### config.mk
export PLATFORM = ihp-sg13g2
export DESIGN_NAME = host_cmd_bridge
export DESIGN_NICKNAME = d
export VERILOG_FILES = /design/src/rtl/host_cmd_bridge.sv
export SDC_FILE = /design/constraint.sdc
export NUM_CORES = 1
export LEC_CHECK = 0
export ABC_AREA = 0
export BUFFER_PORTS_ARGS = -buffer_cell sg13g2_buf_2
export CORE_ASPECT_RATIO = 1.75
export CORE_MARGIN = 17
export CORE_UTILIZATION = 25
export DETAILED_ROUTE_END_ITERATION = 7
export PLACE_DENSITY = 0.51
export RECOVER_POWER = 100
export SETUP_SLACK_MARGIN = 0.3
export SYNTH_ARGS = -nofsm -noshare
export SYNTH_HDL_FRONTEND = slang
export SYNTH_SLANG_ARGS = --single-unit
### constraint.sdc
create_clock -name clk -period 2.68 [get_ports clk]
set_input_delay 0.134 -clock clk [delete_from_list [all_inputs] [get_ports clk]]
set_output_delay 0.134 -clock clk [all_outputs]
set_load 0.02 [all_outputs]
### src/rtl/host_cmd_bridge.sv
// host_cmd_bridge
//   Turns host wire-in levels (address, data, R/W, channel, go) into queued
//   register commands and issues them one at a time over a req/ack handshake
//   to one of NCH downstream register engines. Read data, sticky done flags,
//   sticky error status and queue level are returned for host wire-outs.
//
// Ports
//   clk, rst            system clock, synchronous active-high reset
//   host_addr/wdata/rw  command fields (rw: 1 = write, 0 = read)
//   host_chan           target channel
//   host_go             rising edge enqueues one command
//   host_clr            rising edge clears flag_W, flag_R and err_code
//   host_rdata          data from the last completed read
//   flag_W / flag_R     sticky write / read completed
//   err_code            sticky, first error wins: 0 none, 1 overflow, 2 timeout
//   busy                command queued or in flight
//   fifo_level          queued command count
//   dev_req             one-hot request, held until ack or timeout
//   dev_addr/wdata/rw   issued command fields
//   dev_ack             per-channel single-cycle completion
//   dev_rdata           per-channel read data, valid with ack
module host_cmd_bridge #(
  parameter int AW      = 7,
  parameter int DW      = 8,
  parameter int NCH     = 2,
  parameter int DEPTH   = 4,
  parameter int TIMEOUT = 1000000,
  localparam int CHW    = (NCH > 1) ? $clog2(NCH) : 1,
  localparam int LW     = $clog2(DEPTH + 1)
) (
  input  logic              clk,
  input  logic              rst,
  input  logic [AW-1:0]     host_addr,
  input  logic [DW-1:0]     host_wdata,
  input  logic              host_rw,
  input  logic [CHW-1:0]    host_chan,
  input  logic              host_go,
  input  logic              host_clr,
  output logic [DW-1:0]     host_rdata,
  output logic              flag_W,
  output logic              flag_R,
  output logic [1:0]        err_code,
  output logic              busy,
  output logic [LW-1:0]     fifo_level,
  output logic [NCH-1:0]    dev_req,
  output logic [AW-1:0]     dev_addr,
  output logic [DW-1:0]     dev_wdata,
  output logic              dev_rw,
  input  logic [NCH-1:0]    dev_ack,
  input  logic [NCH*DW-1:0] dev_rdata
);

  localparam int PW = (DEPTH > 1) ? $clog2(DEPTH) : 1;
  localparam int TW = (TIMEOUT > 1) ? $clog2(TIMEOUT) : 1;

  localparam logic [1:0] ERR_NONE = 2'd0;
  localparam logic [1:0] ERR_OVF  = 2'd1;
  localparam logic [1:0] ERR_TMO  = 2'd2;

  typedef enum logic [1:0] {IDLE, ISSUE, WAIT, DONE} state_t;

  typedef struct packed {
    logic [CHW-1:0] chan;
    logic           rw;
    logic [AW-1:0]  addr;
    logic [DW-1:0]  wdata;
  } cmd_t;

  state_t         state;
  cmd_t           mem [DEPTH];
  cmd_t           head;
  logic [PW-1:0]  wr_ptr, rd_ptr;
  logic [CHW-1:0] cur_chan;
  logic           cur_rw;
  logic [TW-1:0]  timer;
  logic           go_q, clr_q;
  logic           go_edge, clr_edge;
  logic           chan_ok, fifo_full, push, pop;
  logic           ack_sel, ack_hit, timed_out;
  logic [1:0]     err_set;

  assign go_edge   = host_go & ~go_q;
  assign clr_edge  = host_clr & ~clr_q;
  assign chan_ok   = 32'(host_chan) < 32'(NCH);
  assign fifo_full = fifo_level == LW'(DEPTH);
  assign push      = go_edge & chan_ok & ~fifo_full;
  assign pop       = (state == IDLE) & (fifo_level != '0);
  assign head      = mem[rd_ptr];
  assign ack_sel   = dev_ack[cur_chan];
  assign ack_hit   = (state == WAIT) & ack_sel;
  assign timed_out = (state == WAIT) & ~ack_sel & (timer == TW'(TIMEOUT - 1));
  assign busy      = (state != IDLE) | (fifo_level != '0);

  // Overflow outranks a timeout landing on the same edge.
  always_comb begin
    // NOTE: every signal assigned in always_comb gets a default first so no
    // path leaves it unassigned, which would otherwise infer a latch.
    err_set = ERR_NONE;
    if (go_edge && !push)
      err_set = ERR_OVF;
    else if (timed_out)
      err_set = ERR_TMO;
  end

  // NOTE: the command store has no reset; the pointers and level define
  // which entries are valid, so clearing the array would only cost logic.
  always_ff @(posedge clk) begin
    if (push)
      mem[wr_ptr] <= '{host_chan, host_rw, host_addr, host_wdata};
  end

  // NOTE: sequential state uses non-blocking assignments only, so every
  // register samples the pre-edge values regardless of statement order.
  always_ff @(posedge clk) begin
    if (rst) begin
      state      <= IDLE;
      go_q       <= 1'b0;
      clr_q      <= 1'b0;
      wr_ptr     <= '0;
      rd_ptr     <= '0;
      fifo_level <= '0;
      cur_chan   <= '0;
      cur_rw     <= 1'b0;
      timer      <= '0;
      host_rdata <= '0;
      flag_W     <= 1'b0;
      flag_R     <= 1'b0;
      err_code   <= ERR_NONE;
      dev_req    <= '0;
      dev_addr   <= '0;
      dev_wdata  <= '0;
      dev_rw     <= 1'b0;
    end else begin
      go_q  <= host_go;
      clr_q <= host_clr;

      if (push)
        wr_ptr <= wr_ptr + 1'b1;
      if (push && !pop)
        fifo_level <= fifo_level + 1'b1;
      else if (pop && !push)
        fifo_level <= fifo_level - 1'b1;

      // Sticky status: a set on the same edge as clr_edge wins.
      flag_W <= (flag_W & ~clr_edge) | ((state == DONE) & cur_rw);
      flag_R <= (flag_R & ~clr_edge) | ((state == DONE) & ~cur_rw);
      if (err_set != ERR_NONE && (err_code == ERR_NONE || clr_edge))
        err_code <= err_set;
      else if (clr_edge)
        err_code <= ERR_NONE;

      unique case (state)
        IDLE: begin
          // The bus is loaded straight from the FIFO head at pop time so
          // dev_req is already up while ISSUE clears the timer.
          if (pop) begin
            rd_ptr    <= rd_ptr + 1'b1;
            cur_chan  <= head.chan;
            cur_rw    <= head.rw;
            dev_addr  <= head.addr;
            dev_wdata <= head.wdata;
            dev_rw    <= head.rw;
            dev_req   <= NCH'(1) << head.chan;
            state     <= ISSUE;
          end
        end
        ISSUE: begin
          timer <= '0;
          state <= WAIT;
        end
        WAIT: begin
          if (ack_hit) begin
            dev_req <= '0;
            if (!cur_rw)
              host_rdata <= dev_rdata[32'(cur_chan) * DW +: DW];
            state <= DONE;
          end else if (timed_out) begin
            dev_req <= '0;
            state   <= IDLE;
          end else begin
            timer <= timer + 1'b1;
          end
        end
        DONE: state <= IDLE;
        default: state <= IDLE;
      endcase
    end
  end

endmodule

### Word-level counts from Yosys, hierarchy flattened

Memory sizes are Yosys's and may differ from the RTL's. A register that Yosys moved wholly into a read port is not among the register bits.
Cells that the tools add are included.

* flip-flop bits (word level): 62
* RAM bits: 68
* input bits: 39
* memories kept: 1

Memory list
* mem: depth 4, bits a word 17, read ports 1, clocked after memory_dff 1, wr ports 1, line 70 `cmd_t mem [DEPTH];`

* $add $sub $neg: 5
* $lt $le $gt $ge: 1
* eq/ne operators: 9
* shift operators: 2
* muxes and demuxes: 22
* bitwise logic cells: 20
* reduce and logical (&&, ||, !) cells: 21

Operators with widths (number)
* 2-to-1 mux 20 bit: 2
* one-hot mux 20 bit (2 select lines): 1
* 2-to-1 mux 2 bit: 11
* adder 20 x 1 -> 20 bit, second input constant: 1
* equality test 20 bit, second input constant: 1
* indexed part select 16 x 5 -> 8 bit: 1
* nonzero test 2 bit: 6
* bitwise AND 1 bit: 11
* AND reduction 3 bit: 3
* one-hot mux 2 bit (4 select lines): 1
* 2-to-1 mux 3 bit: 2
* != test 2 bit, second input constant: 3
* NOT 1 bit: 6
* adder 2 x 1 -> 2 bit, second input constant: 2
* equality test 2 bit, second input constant: 2
* logical AND 1 bit: 4
* zero test 2 bit: 2
* 2-to-1 mux 1 bit: 4
* one-hot mux 2 bit (2 select lines): 1
* AND reduction 2 bit: 2
* adder 3 x 1 -> 3 bit, second input constant: 1
* equality test 3 bit, second input constant: 1
* != test 3 bit, second input constant: 1
* OR 1 bit: 3
* other kinds (7): 8

### Logic depth before layout (Yosys ltp)

Gate-level depths: netlist (run 1).

* depth after elaboration: 10
* gate-level depth with buffers: 9
* depth with buffers taken out: 6

### Least setup slack after synthesis (run 1)

No wires, ideal clock.

* kind: register to register
* start point: reg fifo_level[0]
* end point: mem mem[0][10] in the netlist's numbering
* arrival: 1154 ps
* data required time: 2558 ps
* slack: 1404 ps
* cell stages (with the launch flop): 9
* buffers on the path: 3
* path through: dfrbpq_1 > buf_4 > nor2_1 > a21oi_2 > inv_1 > nor3_1 > buf_2 > buf_4 > mux2_1

* longest elaborated chain between the ends: 5

RTL lines
* start: declaration: line 44 `output logic [LW-1:0] fifo_level,`
* start signal: assignment: line 140 `fifo_level <= fifo_level + 1'b1;`
* start signal: assignment: line 142 `fifo_level <= fifo_level - 1'b1;`
* equality test 3 bit: line 85 `assign fifo_full = fifo_level == LW'(DEPTH);`
* NOT 1 bit: line 86 `assign push = go_edge & chan_ok & ~fifo_full;`
* bitwise AND 1 bit: line 86
* 2-to-1 mux 1 bit: line 108 `if (push)`
* 2-to-1 mux 1 bit (implied by the code): line 109 `mem[wr_ptr] <= '{host_chan, host_rw, host_addr, host_wdata};`
* end: declaration: line 70

Every way passes these cells.

### Worst setup path in the final report (run 1)

* start point: reg fifo_level[0]
* end point: mem mem[0][7] in the netlist's numbering

Same word-level chain as after synthesis.

==> results by group, run 1 <==
Global route
  – GR Util All Layers: under 10%
  – GRT Residual Overflow: 0
  – GRT Metal3 Usage: 6.63%
  – Most Used Layer, Global Route: Metal2
  – Grt Metal4 use: 0%
  – Metal2 usage: roughly 13%
  – Vias in the first global route: 4,523
  – Initial antenna violation count: 0
  – First-pass GRT wire length: 31,900 microns
  – Largest net degree at the start of global routing: 17

Yosys
  – Main combinational cell family by area after synthesis: multiplexers
  – Syn. warnings: 1
  – Synth Area per Inst: approximately 21 sq um
  – Yosys reg bits: about 130
  – Simple-gate share of the synthesized area: between 10% and 20%
  – Multiplexer area fraction after synthesis: around 17%
  – Synth Instances: ~530
  – Synthesized-area fraction occupied by xor and xnor cells: 2.81%
  – Cell area after synthesis: 11,400 sq um
  – Netlist cell types: 35
  – Top_reg_cell synth: dfrbpq_1
  – Compound-Gate Fraction of Synth Area: 5.03%
  – Seq/Total Area, Yosys: a little under three fifths

STA
  – Unrepaired setup endpoints after global routing: false
  – Fin worst setup slack: 1.12 ns
  – Slew @ Worst Pin: around 0.53 ns
  – Min Tclk post-route: between 1.5 and 2 ns
  – Rel. slew slack: about four fifths
  – Achievable Freq: around 0.64 GHz
  – Final setup violation count: 0
  – Final Hold Viols: 0
  – Clk_skew: ~0.0065 ns
  – Max-fanout violation count: 1
  – Fin crit share: 58.3%
  – Slew Viols, Final: 0
  – Final total negative setup slack: 0 ns

Placed design
  – I/O Buffers: 72
  – DP Worst Slack: approximately 1.1 ns
  – RePlAce Congestion: about 0.47
  – Detail Placement HPWL: roughly 16,000 microns

Floorplanning
  – Total core area: between 40,000 and 50,000 sq um
  – Starting Density: roughly a quarter
  – Site row count: between 70 and 80
  – Die height: approximately 320 microns
  – I/O pins: 73
  – # Taps: 0
  – Die ar.: around 62,000 sq um
  – Die width: 195 microns

Cells and area
  – Area grow syn2layout: 31.1%
  – N_diodes: 0
  – Final core utilization: between 30 and 40%
  – Final net count: 820
  – Fraction of layout cells with a size suffix above 1: between 10% and 20%

Worst setup path
  – Max FO, Critical Path: 8
  – Crit path cell chain: nor2_1 > a21oi_1 > buf_1 > inv_1 > nor3_1 > buf_1 > mux2_1
  – Worst EP arrival: between 1.5 and 2 ns
  – Critical Path End Type: flip-flop
  – Crit Path Category: flip-flop to flip-flop
  – Slowest cell on crit path: buf_1
  – Largest stage delay on the critical path: ~0.31 ns
  – Worst Path Required: 2.84 ns
  – Cell mode on critical path: buf_1
  – Startpoint Class: flip-flop

Clock network
  – Number of post-CTS setup repair buffers: 0
  – Num CTS Buffers: 49
  – H-tree Lvls: 5
  – Post-cts sizing count: 0
  – Worst-Skew Late Latency: 0.28 ns
  – # clock sinks: 132
  – Hold Buf Count CTS: 0
  – CTS clk-pin slew, worst paths: roughly 0.020 ns
  – CTS root buf: buf_16
  – TritonCTS clock tree: built
  – Maximum buffer depth of the clock tree: 3

Drt
  – WL Metal4: 218 microns
  – DRT Wirelength: 20,700 microns
  – Routed length on Metal2: about 12,000 microns
  – Final ANT Viol Nets: 0
  – Drt wl/cell: between 20 and 30 microns
  – Initial DRC count: approximately 160
  – Via count: about 4,200
  – TritonRoute pass-1 iters: 4
  – # DRC: 0
  – Metal3 routed WL: slightly above 8000 microns
  – DR vias/cell: around 5.3

Power and ir drop
  – Comb power frac: about 14%
  – PD cells: roughly 560 nW/um^2
  – Flop pwr share: 43.6%
  – Switching Fraction: between 20% and 30%
  – P_int: around 0.0067 W
  – Maximum vdd ir drop: between 5 and 6 mV
  – Clk pwr share: between 40% and 50%
  – Sw power: around 0.0017 W
  – LEAKAGE: about 2000 nW

Job
  – # Max-Cap Violations: 0

Hold path
  – Hold WC Path Type: primary input to flip-flop

Status
  – Status: finished with violations
  – Failing checks: max-fanout violations
## layout make-up
cell class              instances  area (sq um)
fillers                      2888         30100
flip-flops and latches        132          6470
multi-input cells             350          4330
clock buffers                  49          2220
tie cells                     132           958
repair buffers                104           822
inverters                      12          65.3
clock inverters                 4          21.8
## power by group through the flow
stage	logic [W]	clock network (W)	registers, W
after CTS	0.00128	0.00355	0.00367
final	0.00120	0.00351	0.00365
after global routing	0.00135	0.00365	0.00370
after global placement	0.00127	0	0.00367
after floorplan	0.000875	0	0.00365
after detailed placement	0.00127	0	0.00368
## per-layer routing
layer   vias to the layer above  share of wire, %
Metal2                     1794                60
Metal5                        -                 0
Metal1                     2346                 -
Metal4                        0               1.1
Metal3                       39                39
## kinds of logic (layout without fill, tap and decap cells)
logic type,after synthesis,in the layout
AOI/OAI and AO/OA,62,62
muxes,87,87
xor gates and xnor gates,22,22
other,1,132
DFF,132,132
and+or+nand+nor,179,179
buffers and inverters,51,169
## path summary, 6_finish.rpt
path,from,to,slack (ns),cells past startpoint
setup / recovery,fifo_level[0]$_SDFFE_PP0P_,mem[0][7]$_DFFE_PP_,1.12,7
hold / removal,host_clr,clr_q$_SDFF_PP0_,0.02,2
setup reg to reg,fifo_level[0]$_SDFFE_PP0P_,mem[0][7]$_DFFE_PP_,1.12,7
hold reg to reg,flag_R$_SDFF_PP0_,flag_R$_SDFF_PP0_,0.29,2
## synthesized netlist by cell type (2+ instances only)
cell type	count	area (sq um)
nand3b_1	3	38.1
buf_1	12	87.1
or2_1	2	18.1
a21oi_1	43	390
o21ai_1	17	154
and2_1	6	54.4
dfrbpq_1	132	6470
nor3_1	10	90.7
xnor2_1	19	276
nand4_1	12	131
mux4_1	17	648
nor2b_1	10	90.7
inv_1	12	65.3
buf_2	12	109
and3_1	2	25.4
nand3_1	13	118
mux2_1	70	1270
nand2b_1	11	99.8
or4_1	2	29.0
buf_4	10	145
nor4_1	3	32.7
xor2_1	3	43.5
nand2_1	57	414
buf_8	5	118
and4_1	2	29.0
nor2_1	40	290
## registers in the layout, summed over array words and instances, names as in the netlist, named ones only
name / cells
clr_q: 1
cur_chan: 1
cur_rw: 1
dev_addr: 7
dev_req: 2
dev_wdata: 8
err_code: 2
fifo_level: 3
flag_R: 1
flag_W: 1
go_q: 1
host_rdata: 8
mem: 68
rd_ptr: 2
state: 2
timer: 20
wr_ptr: 2
## per-stage QoR
stage | hold slack (ns) | std cells | power, W | area [sq um]
2_1_floorplan | 0.224 | 665 | 0.00452 | 12300
3_3_place_gp | 0.283 | 730 | 0.00494 | 12700
3_5_place_dp | 0.286 | 730 | 0.00495 | 12700
4_1_cts | 0.00950 | 783 | 0.00850 | 15000
5_1_grt | 0.00400 | 783 | 0.00870 | 14900
6_report | 0.0198 | 783 | 0.00836 | 14900
## worst max-delay path, delay by kind of cell (launching register included)
family / cells / cell delay (ns)
AO/OA/AOI/OAI: 1 / 0.12
buffers and inverters: 3 / 0.56
flip-flops: 1 / 0.25
multiplexers: 1 / 0.22
AND/OR/NAND/NOR: 2 / 0.28
## cell usage in the layout, fill, tap and decap left out, types with 13 or more instances in the layout
cell	count
dfrbpq_1	132
tiehi	132
mux2_1	70
buf_1	67
nand2_1	57
buf_16	49
a21oi_1	44
nor2_1	41
buf_2	37
xnor2_1	19
o21ai_1	17
mux4_1	17
inv_1	16
nand3_1	13
No activity file was read; power rests on OpenSTA's default activity.
==> inputs of run 2 (changes only) <==
Clock period 2.68 ns to 1.6 ns, I/O delays scaled along.
==> run 2 against run 1 <==
Net effect: cell count is 5.2% higher; cell area is 4.2% higher; critical path depth stayed put; maximum frequency is 19% higher; the run still ends with max-fanout violations unresolved; via count is 2.6% higher; hold slack better by 0.0076 ns; wire length is 1.7% higher; sequential share of layout area is 1.6 points lower; combinational power is 72% higher; largest cell class unchanged; die area stayed put; flip-flop and latch count stayed put.
==> results by group, run 2 (synthesis gave the netlist of run 1 again) <==
Status
  – Status: finished with violations
  – Failing checks: max-fanout violations

Worst setup path
  – Max FO, Critical Path: 8
  – Worst EP arrival: between 1 and 1.5 ns
  – Delay-heaviest family, CP: multiplexers
  – Largest stage delay on the critical path: 0.27 ns
  – Crit Reg-Reg Endpoint: timer[14]$_SDFFE_PP0P_
  – Slowest cell on crit path: dfrbpq_1
  – FF-to-FF path depth: 7
  – Worst Path Required: approximately 1.8 ns
  – Cell mode on critical path: mux2_1
  – Buf/Inv on CP: 1
  – Critical Path End Type: flip-flop
  – Crit Path Category: flip-flop to flip-flop
  – Startpoint Class: flip-flop
  – Critical path depth in cells: 7
  – Worst R2R Start: cur_chan$_SDFFE_PP0P_
  – Crit path cell chain: mux2_1 > nor2_1 > o21ai_1 > buf_1 > a21oi_2 > nand3_1 > mux2_1
  – R2r setup slk: ~0.28 ns

Cells and area
  – Filler cells: 2,865
  – Flip-flop and latch area: ~6500 sq um
  – Area grow syn2layout: 36.5%
  – Most frequent cells in the layout: tiehi (132), dfrbpq_1 (124), buf_1 (73), mux2_1 (70), nand2_1 (57)
  – Largest regs: mem x68, timer x20
  – N_diodes: 0
  – Fraction of layout cells with a size suffix above 1: 14.9%
  – Max FFs per register: 68
  – Most common cell after layout, fill and taps aside: tiehi
  – Area of the multi-input gates: 4400 sq um
  – Largest Register: mem
  – Final net count: 861
  – Post-route cell area: approximately 16,000 sq um

STA
  – Clk_skew: 0.00499 ns
  – Slew Viols, Final: 0
  – Final Hold Viols: 0
  – Final total negative setup slack: 0 ns
  – Max-fanout violation count: 1
  – Rel. slew slack: between 80% and 90%
  – Final setup violation count: 0
  – Slew @ Worst Pin: ~0.37 ns
  – Fin crit share: about 80%
  – Min Tclk post-route: roughly 1.3 ns
  – Unrepaired setup endpoints after global routing: true
  – Achievable Freq: roughly 0.76 GHz

Clock network
  – H-tree Lvls: 5
  – CTS clk-pin slew, worst paths: approximately 0.020 ns
  – CTS root buf: buf_16
  – TritonCTS clock tree: built
  – Num CTS Buffers: slightly below 50
  – # clock sinks: 132
  – Maximum buffer depth of the clock tree: 3
  – Worst-Skew Late Latency: around 0.28 ns

Drt
  – DR vias/cell: 5.20
  – Final ANT Viol Nets: 0
  – TritonRoute pass-1 iters: 4
  – Drt wl/cell: 25.5 microns
  – DRT Wirelength: about 21,000 microns
  – Routed length on Metal2: 12,800 microns
  – Metal3 routed WL: ~8100 microns
  – # DRC: 0
  – WL Metal4: roughly 210 microns
  – Via count: 4,288
  – Initial DRC count: ~140

Hold path
  – Cell count of the worst hold path: 2
  – WHS Endpoint: mem[0][5]$_DFFE_PP_
  – Worst hold start: host_wdata[5]
  – Hold WC Path Type: primary input to flip-flop

Power and ir drop
  – PD cells: approximately 910 nW/um^2
  – Maximum vdd ir drop: between 10 and 15 mV
  – LEAKAGE: around 1900 nW
  – Final Total Pwr: roughly 0.014 W

Floorplanning
  – Total core area: around 45,000 sq um
  – I/O pins: 73
  – Die ar.: a little over 60,000 sq um
  – # Taps: 0
  – Die height: between 300 and 400 microns
  – Site row count: 74
  – Die width: about 200 microns
  – Starting Density: about 25%

Global route
  – GR Util All Layers: under 10%
  – Vias in the first global route: 4,797
  – First-pass GRT wire length: around 33,000 microns
  – GRT Residual Overflow: 0
  – Initial antenna violation count: 0
  – Largest net degree at the start of global routing: 17

Job
  – # Max-Cap Violations: 0

Placed design
  – RePlAce Congestion: 0.480
  – I/O Buffers: 72
  – Dpl cell area: roughly 13,000 sq um
  – Detail Placement HPWL: around 16,000 microns
-- run 2: how the worst max path moves through the flow --
stage	from	end	slack [ns]
final	cur_chan$_SDFFE_PP0P_	timer[14]$_SDFFE_PP0P_	0.28
after global routing	cur_chan$_SDFFE_PP0P_	timer[14]$_SDFFE_PP0P_	0.15
after CTS	fifo_level[1]$_SDFFE_PP0P_	mem[0][4]$_DFFE_PP_	0.30
after detailed placement	timer[13]$_SDFFE_PP0P_	timer[11]$_SDFFE_PP0P_	0.22
after global placement	timer[13]$_SDFFE_PP0P_	timer[12]$_SDFFE_PP0P_	0.24
after floorplan	fifo_level[0]$_SDFFE_PP0P_	mem[0][10]$_DFFE_PP_	0.32
-- run 2: routing by layer --
metal   vias to the layer above  GRT usage, %  part of all wire (%)
Metal1                     2427             -                     -
Metal2                     1828          13.4                    61
Metal3                       33          6.69                    38
Metal4                        0             0                   1.0
Metal5                        -             0                     0
-- run 2: timing repair --
action                                  4_1_cts  5_1_grt
gates resized for setup                       6       30
setup buffers                                 4       10
pin swaps                                     4       14
endpoints found under the setup margin       35       92
hold endpoints to repair                     63        0
hold buffers                                 18        0
-- run 2: layout make-up --
type                            count  area share, %
Inverter                           12          0.421
Clock buffer                       49           14.3
Timing Repair Buffer              145           8.77
Multi-Input combinational cell    350           28.4
Sequential cell                   132           41.8
Tie cell                          132           6.18
Clock inverter                      4          0.140
-- run 2: through the flow --
stage,instances,setup slack (ns),util [%],hold slack [ns]
2_1_floorplan,665,0.324,-,0.170
3_3_place_gp,739,0.241,28.5,0.258
3_5_place_dp,739,0.219,28.5,0.261
4_1_cts,814,0.300,34.3,0.00484
5_1_grt,824,0.150,34.5,0.0107
6_report,824,0.281,34.5,0.0274
-- run 2: power breakdown --
group          total, W  switching (W)  internal [W]
Clock           0.00587        0.00144       0.00443
Sequential      0.00612       0.000375       0.00574
Combinational   0.00206        0.00103       0.00102
Total            0.0140        0.00285        0.0112
==> inputs of run 3 (changes only) <==
Settings changed: ABC_AREA 0 to 1.
Clock period 1.6 ns to 1.3 ns, I/O delays scaled along.
==> run 3 against run 2 <==
Net effect: cell count rose by 36%; sequential share of layout area fell by 4.8 points; largest cell class unchanged; clock skew rose by 0.0013 ns; utilization rose by 5.4 points; synthesized cell count rose by 26%; the run ends with max-fanout violations, negative setup slack unresolved; critical path depth rose by 6; clock-buffer cell count rose by 1.
==> results by group, run 3 <==
STA
  – Final Hold Viols: 0
  – Slew @ Worst Pin: approximately 0.26 ns
  – Slew Viols, Final: 0
  – Max-fanout violation count: 1
  – Unrepaired setup endpoints after global routing: true
  – Final total negative setup slack: -0.502 ns
  – Min Tclk post-route: 1.37 ns
  – Rel. slew slack: between 80% and 90%
  – Final setup violation count: 26
  – Fin crit share: 105%
  – Hold Slack: approximately 0.05 ns
  – Clk_skew: around 0.0063 ns
  – Fin worst setup slack: -0.0654 ns
  – Achievable Freq: ~0.73 GHz

Status
  – Failing checks: max-fanout violations, negative setup slack
  – Status: finished with violations

Global route
  – First-pass GRT wire length: ~36,000 microns
  – Vias in the first global route: about 5,600
  – GR Util All Layers: 5.28%
  – GRT Residual Overflow: 0
  – Initial antenna violation count: 0
  – Largest net degree at the start of global routing: 17

Floorplanning
  – Die height: around 310 microns
  – I/O pins: 73
  – Die ar.: 60,600 sq um
  – Die width: 193 microns
  – # Taps: 0
  – Total core area: approximately 44,000 sq um
  – Site row count: between 70 and 80
  – Starting Density: 25.4%

Power and ir drop
  – Comb power frac: between 20 and 30%
  – Switching Fraction: about 24%
  – LEAKAGE: around 1800 nW
  – Clk pwr share: between 20% and 30%
  – Final Total Pwr: roughly 0.018 W
  – Flop pwr share: between 40% and 50%
  – Sw power: roughly 0.0044 W
  – PD cells: roughly 1000 nW/um^2
  – P_int: 0.0138 W
  – Maximum vdd ir drop: ~12 mV

Yosys
  – Multiplexer area fraction after synthesis: slightly below 3%
  – Synthesized-area fraction occupied by xor and xnor cells: less than 1%
  – Netlist cell types: 29
  – Synth top area share: 58.1%
  – Syn. warnings: 1
  – Cell area after synthesis: approximately 11,000 sq um
  – Compound-Gate Fraction of Synth Area: approximately 16%
  – Top-count cell post-synth: dfrbpq_1
  – Yosys reg bits: between 100 and 150
  – Post-synth top cells: dfrbpq_1 (132), o21ai_1 (102), nand2_1 (94)
  – Synth Instances: approximately 680
  – Top_reg_cell synth: dfrbpq_1
  – Main combinational cell family by area after synthesis: simple AND/OR/NAND/NOR gates
  – Synth Area per Inst: ~16 sq um
  – Dominant cell type by area after synthesis: dfrbpq_1
  – Simple-gate share of the synthesized area: 16.6%
  – Top cells by area, synth: dfrbpq_1 (58%), o21ai_1 (8.3%), nand2_1 (6.1%)
  – Seq/Total Area, Yosys: about 58%

Worst setup path
  – Crit path cell chain: mux2_1 > nor2b_2 > buf_1 > buf_1 > buf_1 > buf_1 > buf_1 > buf_2 > buf_2 > buf_2 > buf_2 > nand4_1 > a21oi_1
  – Cell mode on critical path: buf_1
  – Worst Path Required: 1.54 ns
  – Critical Path End Type: flip-flop
  – Max FO, Critical Path: 2
  – Setup crit start: cur_chan$_SDFFE_PP0P_
  – Worst EP arrival: about 1.6 ns
  – Largest stage delay on the critical path: approximately 0.19 ns
  – Crit Path Category: flip-flop to flip-flop
  – Slowest cell on crit path: dfrbpq_1
  – Worst R2R Start: cur_chan$_SDFFE_PP0P_
  – Startpoint Class: flip-flop

Drt
  – Final ANT Viol Nets: 0
  – Via count: between 5,000 and 6,000
  – # DRC: 0
  – DRT Wirelength: about 24,000 microns
  – Drt wl/cell: between 20 and 25 microns
  – TritonRoute pass-1 iters: 4
  – DR vias/cell: 4.97
  – Initial DRC count: slightly below 200

Cells and area
  – Final core utilization: around two fifths
  – Fraction of layout cells with a size suffix above 1: 23.5%
  – Flip-flop and latch area: around 6500 sq um
  – Largest Register: mem
  – Most frequent cells in the layout: buf_1 (142), tiehi (132), dfrbpq_1 (127), o21ai_1 (102)
  – Largest regs: mem x68, timer x20
  – Final net count: roughly 1,200
  – Filler cells: roughly 2,800
  – Area grow syn2layout: 57.2%
  – N_diodes: 0
  – Most common cell after layout, fill and taps aside: buf_1
  – Max FFs per register: between 60 and 70
  – Area of the multi-input gates: roughly 4300 sq um

Hold path
  – Worst hold start: rst
  – Hold WC Path Type: primary input to flip-flop

Clock network
  – Num CTS Buffers: between 40 and 50
  – CTS clk-pin slew, worst paths: ~0.030 ns
  – Worst-Skew Late Latency: between 0.3 and 0.4 ns
  – TritonCTS clock tree: built
  – CTS root buf: buf_8
  – # clock sinks: 132
  – Maximum buffer depth of the clock tree: 3
  – H-tree Lvls: 5

Job
  – # Max-Cap Violations: 0

Placed design
  – I/O Buffers: 72
  – Detail Placement HPWL: between 15,000 and 20,000 microns
  – RePlAce Congestion: between 0.4 and 0.5
## run 3: kinds of logic after synthesis
| family | Yosys count |
|---|---|
| AO/OA/AOI/OAI | 188 |
| AND/OR/NAND/NOR | 224 |
| XOR/XNOR | 1 |
| multiplexers | 18 |
| flip-flops | 132 |
| other | 1 |
| buffers and inverters | 111 |
## run 3: layout make-up
type	instances	area share, %
clock inverters	4	0.124
multi-input cells	431	24.4
repair buffers	297	22.0
tie cells	132	5.48
inverters	74	2.44
clock buffers	50	8.64
flip-flops and latches	132	37.0
## run 3: metrics by stage
stage | instances | cell area (sq um) | setup WS (ns)
CTS | 1099 | 16500 | -0.0490
detailed placement | 954 | 13500 | -0.111
floorplan | 806 | 12300 | -0.0696
global route | 1120 | 17500 | -0.164
finish | 1120 | 17500 | -0.0654
global placement | 954 | 13500 | -0.113
## run 3: layer usage
layer | share of wire, % | wire [microns] | track usage (%)
Metal5 | 0 | 0 | 0
Metal4 | 0.92 | 223 | 0
Metal3 | 35 | 8400 | 7.02
Metal2 | 65 | 15700 | 14.8
## run 3: critical path: cells and delay by family (launching register included)
family / cells / cell delay (ns)
compound gates: 1 / 0.08
buf+inv: 9 / 0.61
flops: 1 / 0.19
mux: 1 / 0.19
simple gates: 2 / 0.16
## run 3: worst paths after layout
| kind | slack (ns) | to | cells past startpoint |
|---|---|---|---|
| worst max register to register | -0.07 | err_code[1]$_SDFFE_PP0P_ | 13 |
| worst max-delay path | -0.07 | err_code[1]$_SDFFE_PP0P_ | 13 |
| worst min-delay path | 0.05 | fifo_level[2]$_SDFFE_PP0P_ | 5 |
| worst min register to register | 0.28 | mem[3][9]$_DFFE_PP_ | 2 |
## run 3: repair_timing
item                                    CTS  global route
resized for setup                        95           129
hold endpoints to repair                 78             0
pin swaps                                31            21
setup buffers                            56            21
endpoints found under the setup margin  123           128
hold buffers                             35             0
## run 3: power by group through the flow
stage / clock network, W / registers, W / logic (W)
finish: 0.00518 / 0.00773 / 0.00535
global route: 0.00545 / 0.00783 / 0.00584
CTS: 0.00525 / 0.00773 / 0.00461
detailed placement: 0 / 0.00778 / 0.00377
global placement: 0 / 0.00776 / 0.00374
floorplan: 0 / 0.00777 / 0.00252
